<file path="config.mk">
export PLATFORM = asap7
export DESIGN_NAME = rd_channel
export DESIGN_NICKNAME = d
export VERILOG_FILES = /design/src/rtl/rd_channel.sv
export SDC_FILE = /design/constraint.sdc
export NUM_CORES = 1
export LEC_CHECK = 0
export BUFFER_PORTS_ARGS = -buffer_cell BUFx2_ASAP7_75t_R
export CORE_UTILIZATION = 38
export CORNER = TC
export DETAILED_ROUTE_END_ITERATION = 12
export GPL_TIMING_DRIVEN = 0
export HOLD_SLACK_MARGIN = 15.0
export SLEW_MARGIN = 30
export SYNTH_ARGS = -nofsm -noshare
export SYNTH_HDL_FRONTEND = slang
export SYNTH_SLANG_ARGS = --single-unit
</file>
<file path="constraint.sdc">
# times in ps, capacitances in fF
create_clock -name clk -period 460 [get_ports clk]
set_input_delay 115 -clock clk [delete_from_list [all_inputs] [get_ports clk]]
set_output_delay 115 -clock clk [all_outputs]
set_load 2 [all_outputs]
</file>
<file path="src/rtl/rd_channel.sv">
// rd_channel -- read-side channel bridge between an AXI-like AR/R master
// interface and a simple synchronous memory port.
//
// Accepted read addresses are queued in a small FIFO. A four-state FSM takes
// the queue head, strobes the memory, optionally re-attempts on memory error,
// and presents one response per address, in acceptance order.
//
// Optional feature (macro RD_CHANNEL_DECERR_EN): addresses at or above
// ADDR_LIMIT are answered directly with DECERR (RRESP 11, RDATA 0) and never
// reach the memory. With the macro undefined every address goes to memory.
//
// Ports
//   clk       in   rising-edge clock
//   resetn    in   asynchronous active-low reset
//   ARVALID   in   master address valid
//   ARADDR    in   [ADDR_WIDTH] read address
//   ARREADY   out  queue can accept an address (not full)
//   RVALID    out  read response valid
//   RDATA     out  [DATA_WIDTH] read data
//   RRESP     out  [2] 00 OKAY, 10 SLVERR, 11 DECERR
//   RREADY    in   master accepts the response
//   REN       out  one-cycle memory read strobe
//   RADDROUT  out  [ADDR_WIDTH] memory read address
//   MEMDATA   in   [DATA_WIDTH] memory data, valid the cycle after REN
//   MEMERR    in   memory error, valid the cycle after REN
module rd_channel #(
  parameter int unsigned ADDR_WIDTH = 5,
  parameter int unsigned DATA_WIDTH = 32,
  parameter int unsigned FIFO_DEPTH = 4,
  parameter int unsigned MAX_RETRY  = 2,
  parameter int unsigned ADDR_LIMIT = 24
) (
  input  logic                  clk,
  input  logic                  resetn,
  input  logic                  ARVALID,
  input  logic [ADDR_WIDTH-1:0] ARADDR,
  output logic                  ARREADY,
  output logic                  RVALID,
  output logic [DATA_WIDTH-1:0] RDATA,
  output logic [1:0]            RRESP,
  input  logic                  RREADY,
  output logic                  REN,
  output logic [ADDR_WIDTH-1:0] RADDROUT,
  input  logic [DATA_WIDTH-1:0] MEMDATA,
  input  logic                  MEMERR
);

  localparam int unsigned PW = $clog2(FIFO_DEPTH);
  // Retry counter is just wide enough to reach MAX_RETRY (min 1 bit).
  localparam int unsigned RW = (MAX_RETRY > 0) ? $clog2(MAX_RETRY + 1) : 1;
  localparam logic [RW-1:0] RETRY_MAX = RW'(MAX_RETRY);
  localparam logic [PW:0]   DEPTH     = (PW+1)'(FIFO_DEPTH);

  typedef enum logic [1:0] {
    IDLE  = 2'd0,
    ISSUE = 2'd1,
    WAIT  = 2'd2,
    RESP  = 2'd3
  } state_t;

  state_t state_q, state_d;

  // Address queue
  logic [ADDR_WIDTH-1:0] mem_q [FIFO_DEPTH];
  logic [PW-1:0]         wr_ptr_q, rd_ptr_q;
  logic [PW:0]           count_q;
  logic                  full, empty, push, pop;
  logic [ADDR_WIDTH-1:0] head;

  logic [RW-1:0]         retry_q;
  logic [DATA_WIDTH-1:0] rdata_q;
  logic [1:0]            rresp_q;
  logic [ADDR_WIDTH-1:0] raddr_q;

  // FSM side-effect strobes
  logic addr_load, mem_load, dec_load, retry_inc, retry_clr;
  logic decerr_en, decerr_hit;

`ifdef RD_CHANNEL_DECERR_EN
  assign decerr_en = 1'b1;
`else
  assign decerr_en = 1'b0;
`endif

  assign full    = (count_q == DEPTH);
  assign empty   = (count_q == '0);
  assign head    = mem_q[rd_ptr_q];
  assign ARREADY = ~full;
  assign RVALID  = (state_q == RESP);
  assign REN     = (state_q == ISSUE);
  assign push    = ARVALID & ARREADY;
  assign pop     = RVALID & RREADY;
  assign RDATA    = rdata_q;
  assign RRESP    = rresp_q;
  assign RADDROUT = raddr_q;

  // Out-of-range decode only matters when the feature is compiled in.
  assign decerr_hit = decerr_en & (32'(head) >= 32'(ADDR_LIMIT));

  // Queue storage carries data only, so it has no reset.
  always_ff @(posedge clk) begin
    if (push) begin
      mem_q[wr_ptr_q] <= ARADDR;
    end
  end

  always_ff @(posedge clk or negedge resetn) begin
    if (!resetn) begin
      wr_ptr_q <= '0;
      rd_ptr_q <= '0;
      count_q  <= '0;
    end else begin
      if (push) wr_ptr_q <= wr_ptr_q + PW'(1);
      if (pop)  rd_ptr_q <= rd_ptr_q + PW'(1);
      // Simultaneous push and pop leaves occupancy unchanged.
      case ({push, pop})
        2'b10:   count_q <= count_q + (PW+1)'(1);
        2'b01:   count_q <= count_q - (PW+1)'(1);
        default: count_q <= count_q;
      endcase
    end
  end

  always_comb begin
    state_d   = state_q;
    addr_load = 1'b0;
    mem_load  = 1'b0;
    dec_load  = 1'b0;
    retry_inc = 1'b0;
    retry_clr = 1'b0;
    case (state_q)
      IDLE: begin
        if (!empty) begin
          if (decerr_hit) begin
            dec_load = 1'b1;
            state_d  = RESP;
          end else begin
            addr_load = 1'b1;
            state_d   = ISSUE;
          end
        end
      end
      ISSUE: begin
        state_d = WAIT;
      end
      WAIT: begin
        // RADDROUT still holds the head, so a retry just re-strobes.
        if (MEMERR && (retry_q < RETRY_MAX)) begin
          retry_inc = 1'b1;
          state_d   = ISSUE;
        end else begin
          mem_load = 1'b1;
          state_d  = RESP;
        end
      end
      RESP: begin
        if (RREADY) begin
          retry_clr = 1'b1;
          state_d   = IDLE;
        end
      end
      default: state_d = IDLE;
    endcase
  end

  always_ff @(posedge clk or negedge resetn) begin
    if (!resetn) begin
      state_q <= IDLE;
      retry_q <= '0;
      rdata_q <= '0;
      rresp_q <= 2'b00;
      raddr_q <= '0;
    end else begin
      state_q <= state_d;
      if (retry_clr)      retry_q <= '0;
      else if (retry_inc) retry_q <= retry_q + RW'(1);
      if (addr_load) raddr_q <= head;
      if (mem_load) begin
        rdata_q <= MEMDATA;
        rresp_q <= MEMERR ? 2'b10 : 2'b00;
      end else if (dec_load) begin
        rdata_q <= '0;
        rresp_q <= 2'b11;
      end
    end
  end

endmodule

</file>
# Word-level counts from Yosys, hierarchy flattened
# Memory sizes are Yosys's and may differ from the RTL's. A register that Yosys moved wholly into a read port is not among the register bits.
# Cells that the tools add are included.
[totals] inputBits=42 output_inout_bits=42 register_bits=45 word_cells=52 ramBits=20 mem_count=1
[op_classes] reduce_logical=7 magnitude_cmp=1 n_addsub=5 n_bitwise=3 muxes=20 eq_ne=8
[memory_table] name="mem_q" depth=4 width=5 rd=1 rd_ports_with_merged_regs=1 wr=1 line_no="64" text="logic [ADDR_WIDTH-1:0] mem_q [FIFO_DEPTH];"
[op_table] cell="$mux 32" n=1
[op_table] cell="$mux 2" n=7
[op_table] cell="$mux 1" n=10
[op_table] cell="$pmux 2 s4" n=1
[op_table] cell="$add 2x1->2 const B" n=3
[op_table] cell="$eq 2x2->1 const B" n=3
[op_table] cell="$pmux 3 s2" n=1
[op_table] cell="$eq 2x1->1 const B" n=2
[op_table] cell="$reduce_bool 2->1" n=2
[op_table] cell="$add 3x1->3 const B" n=1
[op_table] cell="$eq 3x3->1 const B" n=1
[op_table] cell="$logic_not 3->1" n=1
[op_table] cell="$sub 3x1->3 const B" n=1
[op_table] cell="$and 1x1->1" n=2
[op_table] cell="$logic_not 2->1" n=1
[op_table] cell="$lt 2x2->1 const B" n=1
[op_table] cell="$ne 2x1->1 const B" n=1
[op_table] cell="$ne 2x2->1 const B" n=1
[op_table] cell="$reduce_and 2->1" n=1
[op_table] cell="$logic_and 1x1->1" n=1
[op_table] cell="$logic_not 1->1" n=1
[op_table] cell="$not 1->1" n=1

# Longest topological paths before layout
# Gate-level depths: netlist (run 1).
[depth] word_depth=6 mapped_depth=6 mapped_depth_nobuf=4

# Least setup slack after synthesis (run 1)
# No wires, ideal clock.
[synth_path] path_type="reg2out" from="register count_q[0]" to="output port ARREADY" path_slack_ps=207.0 n_path_buf=0 t_arrival_ps=138.0 path_stages_with_launch=3 cell_sequence="DFFASRHQNx1 -> NAND2x2 -> OR2x2"
[synth_via] elab_chain_cells=2
[synth_rtl] item="start: declaration" line_no="66" text="logic [PW:0] count_q;"
[synth_rtl] item="start signal: assignment" line_no="117" text="2'b10: count_q <= count_q + (PW+1)'(1);"
[synth_rtl] item="start signal: assignment" line_no="118" text="2'b01: count_q <= count_q - (PW+1)'(1);"
[synth_rtl] item="start signal: assignment" line_no="119" text="default: count_q <= count_q;"
[synth_rtl] item="$eq 3x3->1" line_no="85" text="assign full = (count_q == DEPTH);"
[synth_rtl] item="$not 1->1" line_no="88" text="assign ARREADY = ~full;"
[synth_rtl] item="end: declaration" line_no="37" text="output logic ARREADY,"
# No other way between the ends.

# Worst setup path after layout (run 1)
# Same ends and word-level chain as after synthesis.

==> run metrics, run 1 <==
outcome complete, no violations; post-detailed-route wirelength per cell roughly 1.6 microns; kind of cell adding the most delay to the critical path flip-flops; path depth of the worst reg2reg path 5; GRT Residual Overflow 0; routed length on M4 ~67 microns; Reg2Reg Launch Point retry_q[1]; chain of cells forming the critical path NAND2x2 -> OR2x2 -> BUFx2; per-instance average area after synthesis 0.142 sq um; Final Instance Count excl. Fillers about 570; Post-CTS Setup Repair Bufs 0; clock share of power 11.6%; combined global-route utilization of all metal layers between 6 and 7%; critical path start-end classification flip-flop to output port; startpoint of the worst setup timing path count_q[0]; number of distinct library cell variants in the gate-level netlist after synthesis 32; DRT iter0 DRCs 77; number of hold violations in the final report 0; Routed Antenna Nets 0; top-level I/O count 84; CTS root buffer BUFx4_ASAP7_75t_R; post-detailed-routing wire length between 900 and 1000 microns; detailed-routing wirelength on M2 between 400 and 500 microns; area growth from synthesis to final layout 25.9%; worst setup margin around 110 ps; worst supply voltage drop on vdd 0.00587 V; largest area contributor in the synthesized netlist DFFASRHQNx1_ASAP7_75t_R; switching share of total power a little over a third; type of the worst min-delay path input pin to async pin; combinational power share between 50% and 60%; fraction of synthesized cell area taken by the top area cell type about 39%; Post-synth top flop DFFASRHQNx1_ASAP7_75t_R; area enclosed by the die boundary ~180 sq um; horizontal die dimension between 10 and 15 microns; CTS-repair resized insts 0; arrival time of data at the critical path endpoint 230 ps; biggest area contributors in the synthesized netlist DFFASRHQNx1_ASAP7_75t_R 39%, DFFHQNx1_ASAP7_75t_R 12%, AO21x2_ASAP7_75t_R 7.4%; standby leakage power 43.7 nW; M3 routed WL between 300 and 400 microns; Post-synth top cells 61 x INVx1_ASAP7_75t_R, 49 x DFFASRHQNx1_ASAP7_75t_R, 37 x AND2x2_ASAP7_75t_R; via count of the first global-routing pass approximately 3100; slew at the pin closest to its max-slew limit approximately 71 ps; Synthesis Warnings 1; final total negative setup slack 0 ps; core area between 100 and 150 sq um; Worst Setup EP ARREADY; internal reg-to-reg setup slack between 200 and 250 ps; post-detailed-route via-to-cell ratio 5.84; setup repair after global routing missed its margin false; internal power between 600 and 700 uW; proportion of synthesized flip-flops having asynchronous set or reset 71.0%; kind of end point of the critical path output port; Placement Setup Slack 184 ps; Post-DP HPWL 673 microns; Worst path max stage delay 88 ps; share of synthesized area occupied by flip-flops and latches 50.8%; post-route clock skew roughly 4.3 ps; count of vias placed by the detailed router 3310; Rel. slew slack between 70 and 80%; count of maximum capacitance violations 0; global-route wire length before repair 1490 microns; number of buffer cells added on primary ports 81; length of the first detailed-routing pass in iterations 3; maximum number of pins on one net before global-route repair 50; final critical-path required period between 300 and 400 ps; CTS sink count between 60 and 70; total placed cells including tap cells 549; detailed-route DRC error count 0; largest driver fanout on the critical path 6; share of layout cells above drive strength 1 between 40% and 50%; cell with the largest stage delay on the worst path DFFASRHQNx1_ASAP7_75t_R; number of buffers inserted during clock tree synthesis 9; number of H-tree branching levels 3; part of the power in registers 37.0%; destination of the worst register-to-register timing path RDATA[27]; cell area after synthesis ~48 sq um; most common cell in the synthesized netlist INVx1_ASAP7_75t_R; clock slew seen by the registers of the worst setup and hold paths ~23 ps; number of nets in the finished design between 500 and 600; n_diodes 0; Worst Setup Start Kind flip-flop; initial standard-cell utilization of the core roughly two fifths; Tcrit/Tclk final 75.0%; worst-skew pair later-pin latency between 60 and 70 ps; filler instances 683; number of hold buffers added after cts 0; fmax 2900 MHz; TritonCTS clock tree done; max-slew violation total from the final report 0; power spent charging and discharging nets 351 uW; Die H approximately 13 microns; logic depth of the worst setup path including buffers 3; synthesized instance count 338; worst path buffer plus inverter count 1; routability congestion estimate from global placement approximately 0.52; number of buffers on the longest clock path 2; Setup-failing EPs final 0; flip-flop and latch count after synthesis roughly 70; Worst EP required 345 ps; power density over the cells between 15000 and 20000 mW/mm^2; num rows 41
-- registers in the layout, indices dropped and copies added (netlist names) --
register / count
mem_q: 20
rd_ptr_q: 2
state_q: 2
RADDROUT: 5
count_q: 3
wr_ptr_q: 2
retry_q: 2
RDATA: 32
RRESP: 1
-- cells in the final DEF (no fill, tap or decap), drive strengths merged, types with 6 or more instances in the layout --
master     synthesis  final
DFFASRHQN         49     49
OA21               6      6
AND3              14     14
TIEHI              1     49
NAND2             16     16
INV               63     67
OA211             14     14
AO21              58     58
AND2              38     38
OR3                8      8
NOR2              14     14
DFFHQN            20     20
BUF               16    111
-- cell type report --
| class | instances | area [sq um] | share of cell area, % |
|---|---|---|---|
| flip-flops and latches | 69 | 24.4 | 40.4 |
| multi-input cells | 188 | 18.9 | 31.2 |
| repair buffers | 83 | 6.40 | 10.6 |
| inverters | 63 | 2.84 | 4.70 |
| well taps | 82 | 2.39 | 3.96 |
| tie cells | 50 | 2.19 | 3.62 |
| plain buffers | 16 | 1.82 | 3.01 |
| clock buffers | 12 | 1.25 | 2.07 |
| clock inverters | 4 | 0.292 | 0.482 |
-- power groups by stage --
stage | Sequential, mW | Combinational, mW | Clock [mW]
detailed placement | 0.370 | 0.504 | 0
finish | 0.362 | 0.504 | 0.113
global placement | 0.369 | 0.503 | 0
floorplan | 0.364 | 0.403 | 0
global route | 0.368 | 0.533 | 0.122
CTS | 0.363 | 0.507 | 0.116
-- worst register-to-register path, delay by kind of cell (launching register included) --
family / cells / stage delay [ps]
flip-flops: 1 / 79
AO/OA/AOI/OAI: 1 / 16
buffers and inverters: 1 / 25
AND/OR/NAND/NOR: 3 / 90
-- how the worst min path moves through the flow --
stage	startpoint	to	slack (ps)	cells past startpoint
floorplan	RRESP[1]	RRESP[1]	56	1
global placement	RRESP[1]	RRESP[1]	58	1
detailed placement	RRESP[1]	RRESP[1]	59	1
CTS	RRESP[1]	RRESP[1]	58	1
global route	resetn	RDATA[12]	49	1
finish	resetn	RDATA[12]	51	1
-- layer usage --
metal,global-route usage (%),part of all wire [%],vias up
M7,0,0,-
M6,0,0,0
M5,3.03,4.6,0
M4,1.91,7.4,47
M3,10.6,42,186
M2,17.3,46,1774
M1,-,-,1303
-- cells by family after synthesis --
group,after synthesis,synth area share (%)
XOR/XNOR,5,1.73
AO/OA/AOI/OAI,89,19.5
flip-flops,69,50.8
other,2,0.182
buffers and inverters,79,9.72
AND/OR/NAND/NOR,94,18.0
-- through the flow --
step / instance area [sq um] / hold slack (ps) / util [%] / power (mW)
floorplan: 50.1 / 56.1 / - / 0.768
global placement: 58.4 / 58.0 / 47.2 / 0.872
detailed placement: 58.4 / 58.8 / 47.2 / 0.874
CTS: 60.0 / 58.0 / 48.5 / 0.986
global route: 60.4 / 49.2 / 48.9 / 1.02
finish: 60.4 / 51.3 / 48.9 / 0.980
Note: power is estimated with default switching activity, not from simulation.
==> run 2, diff against run 1 <==
==> constraint.sdc (replaced) <==
# times in ps, capacitances in fF
create_clock -name clk -period 300 [get_ports clk]
set_input_delay 75 -clock clk [delete_from_list [all_inputs] [get_ports clk]]
set_output_delay 75 -clock clk [all_outputs]
set_load 2 [all_outputs]
==> run 2 against run 1 <==
  * Total power up 54%
  * Utilization up 0.21 points
  * Clock power up 54%
  * Design area up 0.43%
  * Final cell count up 0.53%
  * Clock skew about the same
  * Wire length up 0.55%
==> run metrics, run 2 (synthesis results as in run 1) <==
largest driver fanout on the critical path 6 (unchanged); most common cell after layout, fill and taps aside BUFx2_ASAP7_75t_R (unchanged); arrival time of data at the critical path endpoint 214 ps (was 230 ps); critical path start-end classification flip-flop to output port (unchanged); count of maximum capacitance violations 0 (unchanged); number of buffer cells added on primary ports 81 (unchanged); post-detailed-route via-to-cell ratio 5.81 (was 5.84); routability congestion estimate from global placement 0.519 (unchanged); area enclosed by the die boundary 175 sq um (unchanged); length of the first detailed-routing pass in iterations 3 (unchanged); Worst EP required 225 ps (was 345 ps); power density over the cells 24900 mW/mm^2 (was 16200 mW/mm^2); number of H-tree branching levels 3 (unchanged); post-route clock skew 4.28 ps (was 4.26 ps); area growth from synthesis to final layout 26.4% (was 25.9%); worst-skew pair later-pin latency 62 ps (about the same); number of buffers inserted during clock tree synthesis 9 (unchanged); top-level I/O count 84 (unchanged); total power draw 1.51 mW (was 980 uW); Final Instance Count excl. Fillers 570 (was 567); startpoint of the worst setup timing path count_q[1] (was count_q[0]); Reg2Reg Launch Point count_q[0] (was retry_q[1]); setup repair after global routing missed its margin false (unchanged); Tcrit/Tclk final 96.4%; share of layout cells above drive strength 1 45.5% (was 44.9%); Worst Setup EP ARREADY (unchanged); Routed Antenna Nets 0 (unchanged); final critical-path required period approximately 290 ps; max-slew violation total from the final report 0 (unchanged); Worst Setup Start Kind flip-flop (unchanged); standby leakage power 44.0 nW (was 43.7 nW); number of hold violations in the final report 0 (unchanged); horizontal die dimension 13.2 microns (unchanged); Placement Setup Slack 63.8 ps (was 184 ps); TritonCTS clock tree done (unchanged); count of vias placed by the detailed router 3310 (unchanged); number of buffers on the longest clock path 2 (unchanged); Setup-failing EPs final 0 (unchanged); path depth of the worst reg2reg path 5 (unchanged); outcome complete, no violations (unchanged); worst setup margin 10.8 ps (was 115 ps); post-detailed-route wirelength per cell 1.61 microns (was 1.60 microns); Die H 13.2 microns (unchanged); global-route wire length before repair 1490 microns (about the same); CTS sink count 69 (unchanged); maximum number of pins on one net before global-route repair 50 (unchanged); fmax roughly 3500 MHz; destination of the worst register-to-register timing path RADDROUT[0] (was RDATA[27]); core area 124 sq um (unchanged); type of the worst min-delay path input pin to async pin (unchanged); via count of the first global-routing pass 3086 (was 3077); share of the core filled with cells in the final layout 49.1% (was 48.9%); total placed cells including tap cells 549 (unchanged); kind of end point of the critical path output port (unchanged); Post-DP HPWL 673 microns (unchanged); num rows 41 (unchanged); clock slew seen by the registers of the worst setup and hold paths 23 ps (about the same); final total negative setup slack 0 ps (unchanged); internal reg-to-reg setup slack 70 ps (was 231 ps); flip-flop count of the largest register after layout 32 (unchanged); CTS root buffer BUFx4_ASAP7_75t_R (unchanged); slew at the pin closest to its max-slew limit 61.3 ps (was 70.5 ps); post-detailed-routing wire length 915 microns (was 910 microns); worst supply voltage drop on vdd 0.00900 V (was 0.00587 V); Rel. slew slack 80.8% (was 78.0%); leading cell types in the layout, fill and taps excluded 85 x BUFx2_ASAP7_75t_R, 61 x INVx1_ASAP7_75t_R, 49 x DFFASRHQNx1_ASAP7_75t_R, 49 x TIEHIx1_ASAP7_75t_R, 37 x AND2x2_ASAP7_75t_R (was 84 x BUFx2_ASAP7_75t_R, 62 x INVx1_ASAP7_75t_R, 49 x DFFASRHQNx1_ASAP7_75t_R, 49 x TIEHIx1_ASAP7_75t_R, 37 x AND2x2_ASAP7_75t_R); initial standard-cell utilization of the core 38.8% (unchanged); number of nets in the finished design 525 (was 522); n_diodes 0 (unchanged); GRT Residual Overflow 0 (unchanged); combined global-route utilization of all metal layers 6.57% (was 6.56%); detailed-route DRC error count 0 (unchanged); DRT iter0 DRCs 76 (was 77)
## run 2: cell count changes in the layout (fill, tap and decap cells not counted), sizes merged
| cell | previous run | this run |
|---|---|---|
| BUF | 111 | 114 |
## run 2: cell type report
class	count	area, sq um
clock inverter	4	0.292
timing repair buffer	86	6.65
sequential	69	24.4
inverter	63	2.86
fill	685	63.0
clock buffer	12	1.25
buffer	16	1.82
tie	50	2.19
tap	82	2.39
multi-input combinational	188	18.9
## run 2: worst min path at each step
| stage | cells after the start | end | from |
|---|---|---|---|
| finish | 2 | RDATA[12] | resetn |
| global placement | 1 | RRESP[1] | RRESP[1] |
| global route | 2 | RDATA[12] | resetn |
| detailed placement | 1 | RRESP[1] | RRESP[1] |
| floorplan | 0 | RADDROUT[0] | resetn |
| CTS | 2 | state_q[0] | RREADY |
## run 2: timing repair
action	4_1_cts	5_1_grt
setup endpoints to repair	1	2
hold endpoints to repair	0	10
setup buffers	1	1
resized for setup	0	1
hold buffers	0	1
## run 2: per-layer routing
layer  routed length (microns)  up-vias  GRT usage, %
M3                         386      186          10.6
M7                           0        -             0
M2                         421     1768          17.4
M5                          42        0          3.03
M6                           0        0             0
M4                          64       47          1.91
M1                           -     1309             -
## run 2: through the flow
stage	instance area, sq um	hold WS (ps)
after CTS	60.0	35.0
after global placement	58.4	58.0
final	60.7	26.9
after detailed placement	58.4	58.8
after floorplan	50.1	53.8
after global routing	60.7	25.3
## run 2: critical path: stages (launching register included)
cell and delay [ps]:
DFFASRHQNx1_ASAP7_75t_R 79, NAND2x2_ASAP7_75t_R 28, OR2x2_ASAP7_75t_R 25, BUFx2_ASAP7_75t_R 20
## run 2: power breakdown
group          switching [mW]  internal [mW]  leakage (nW)
registers              0.0683          0.484          13.1
clock network          0.0966         0.0771          1.77
logic                   0.376          0.408          29.1
total                   0.541          0.969          44.0
==> run 3, diff against run 2 <==
--- a/config.mk
+++ b/config.mk
@@ -6,11 +6,12 @@
 export NUM_CORES = 1
 export LEC_CHECK = 0
 export BUFFER_PORTS_ARGS = -buffer_cell BUFx2_ASAP7_75t_R
-export CORE_UTILIZATION = 38
+export CORE_UTILIZATION = 43
 export CORNER = TC
 export DETAILED_ROUTE_END_ITERATION = 12
 export GPL_TIMING_DRIVEN = 0
 export HOLD_SLACK_MARGIN = 15.0
+export PLACE_DENSITY = 0.69
 export SLEW_MARGIN = 30
 export SYNTH_ARGS = -nofsm -noshare
 export SYNTH_HDL_FRONTEND = slang
==> run 3 against run 2 <==
  * Register-to-register slack worse by 4 ps
  * Utilization increased by 7.3 points
  * First-iteration DRC count fell by 12%
  * Sequential power about the same
  * Maximum frequency grew 0.27%
  * Largest cell class unchanged
  * Largest power group unchanged
  * Highest routed layer unchanged
==> run metrics, run 3 (synthesis results as in run 1) <==
Worst EP required 225 ps (about the same); arrival time of data at the critical path endpoint 213 ps (was 214 ps); area enclosed by the die boundary 158 sq um (was 175 sq um); num rows 38 (was 41); detailed-route DRC error count 0 (unchanged); Die H 12.6 microns (was 13.2 microns); multi-input logic area 18.9 sq um (unchanged); outcome complete, no violations (unchanged); post-detailed-route via-to-cell ratio 5.79 (was 5.81); Setup-failing EPs final 0 (unchanged); most common cell after layout, fill and taps aside BUFx2_ASAP7_75t_R (unchanged); critical path start-end classification flip-flop to output port (unchanged); CTS sink count 69 (unchanged); Routed Antenna Nets 0 (unchanged); fmax 3470 MHz (was 3460 MHz); n_diodes 0 (unchanged); via count of the first global-routing pass 3079 (was 3086); top-level I/O count 84 (unchanged); CTS root buffer BUFx2_ASAP7_75t_R (was BUFx4_ASAP7_75t_R); standby leakage power 44.3 nW (was 44.0 nW); chain of cells forming the critical path NAND2x2 -> OR2x2 -> BUFx2 (unchanged); setup repair after global routing missed its margin true (was false); post-detailed-routing wire length 904 microns (was 915 microns); largest driver fanout on the critical path 6 (unchanged); GRT Residual Overflow 0 (unchanged); length of the first detailed-routing pass in iterations 3 (unchanged); number of buffers on the longest clock path 2 (unchanged); number of buffers inserted during clock tree synthesis 9 (unchanged); type of the worst min-delay path input pin to flip-flop (was input pin to async pin); routability congestion estimate from global placement 0.508 (was 0.519); register cell area after layout 24.4 sq um (unchanged); initial standard-cell utilization of the core 44.4% (was 38.8%); post-route clock skew 5.77 ps (was 4.28 ps); leading cell types in the layout, fill and taps excluded 99 x BUFx2_ASAP7_75t_R, 60 x INVx1_ASAP7_75t_R, 49 x DFFASRHQNx1_ASAP7_75t_R, 49 x TIEHIx1_ASAP7_75t_R, 37 x AND2x2_ASAP7_75t_R (was 85 x BUFx2_ASAP7_75t_R, 61 x INVx1_ASAP7_75t_R, 49 x DFFASRHQNx1_ASAP7_75t_R, 49 x TIEHIx1_ASAP7_75t_R, 37 x AND2x2_ASAP7_75t_R); count of maximum capacitance violations 0 (unchanged); TritonCTS clock tree done (unchanged); cell with the largest stage delay on the worst path DFFASRHQNx1_ASAP7_75t_R (unchanged); DRT iter0 DRCs 67 (was 76); share of layout cells above drive strength 1 46.4% (was 45.5%); slew at the pin closest to its max-slew limit 58.4 ps (was 61.3 ps); Tcrit/Tclk final 96.1% (was 96.4%); Worst Hold Slack 32.1 ps (was 26.9 ps); maximum number of pins on one net before global-route repair 50 (unchanged); worst-skew pair later-pin latency 63 ps (was 62 ps); max-slew violation total from the final report 0 (unchanged); flip-flop count of the largest register after layout 32 (unchanged); Post-DP HPWL 669 microns (was 673 microns); clock slew seen by the registers of the worst setup and hold paths 32 ps (was 23 ps); Rel. slew slack 81.8% (was 80.8%); share of the core filled with cells in the final layout 56.4% (was 49.1%); global-route wire length before repair 1470 microns (was 1490 microns); number of nets in the finished design 531 (was 525); power density over the cells 24700 mW/mm^2 (was 24900 mW/mm^2); Worst path max stage delay 78 ps (was 79 ps); combined global-route utilization of all metal layers 7.12% (was 6.57%); final critical-path required period 288 ps (was 289 ps); number of hold violations in the final report 0 (unchanged); horizontal die dimension 12.6 microns (was 13.2 microns); number of H-tree branching levels 3 (unchanged); Worst Setup Start Kind flip-flop (unchanged); core area 108 sq um (was 124 sq um); filler instances 610 (was 685); kind of end point of the critical path output port (unchanged); post-detailed-route wirelength per cell 1.59 microns (was 1.61 microns); count of vias placed by the detailed router 3299 (was 3310); number of buffer cells added on primary ports 81 (unchanged); area growth from synthesis to final layout 26.8% (was 26.4%); worst supply voltage drop on vdd 0.00935 V (was 0.00900 V)
[run 3: layout make-up]
type                            count  area share (%)
Timing Repair Buffer               92            11.8
Tap cell                           76            3.64
Sequential cell                    69            40.1
Inverter                           63            4.69
Tie cell                           50            3.59
Multi-Input combinational cell    188            31.0
Clock buffer                       15            2.13
Buffer                             16            2.99
Clock inverter                      1           0.120
[run 3: metal layers]
| metal | GRT usage (%) | wire length [microns] | vias up |
|---|---|---|---|
| M1 | - | - | 1319 |
| M2 | 17.7 | 397 | 1754 |
| M3 | 12.3 | 393 | 173 |
| M4 | 1.80 | 66 | 53 |
| M5 | 3.64 | 46 | 0 |
| M6 | 0 | 0 | 0 |
| M7 | 0 | 0 | - |
[run 3: per-stage QoR]
step / TNS [ps] / worst slack [ps] / power (mW) / instances / cell area (sq um)
floorplan: 0 / 87.0 / 1.18 / 386 / 50.1
global placement: 0 / 64.5 / 1.33 / 543 / 58.2
detailed placement: 0 / 64.0 / 1.34 / 543 / 58.2
CTS: -1.61 / -1.61 / 1.50 / 560 / 59.7
global route: -2.33 / -2.33 / 1.57 / 570 / 60.9
finish: 0 / 11.6 / 1.50 / 570 / 60.9
[run 3: path summary, 6_finish.rpt]
kind	from	to	slack, ps	cells past startpoint
worst max-delay path	count_q[1]	ARREADY	12	3
worst min-delay path	RREADY	state_q[0]	32	2
worst max register to register	retry_q[1]	RDATA[31]	67	5
worst min register to register	RRESP[1]	RRESP[1]	57	1
max in group asynchronous	resetn	state_q[1]	205	4
min in group asynchronous	resetn	RDATA[17]	37	3
[run 3: power by group]
| group | internal [mW] | switching [mW] | total [mW] |
|---|---|---|---|
| logic | 0.418 | 0.378 | 0.796 |
| registers | 0.483 | 0.0687 | 0.551 |
| clock network | 0.0666 | 0.0902 | 0.157 |
[run 3: repair_timing]
action,4_1_cts,5_1_grt
cloned,0,0
setup endpoints to repair,2,2
setup buffers,1,5
hold buffers,0,3
pin swaps,0,1
endpoints found under the hold margin,0,6
resized for setup,1,0
[run 3: critical path, delay by kind of cell, from the launching register on]
kind | cells | cell delay (ps)
flops | 1 | 78
simple gates | 2 | 53
buf+inv | 1 | 20
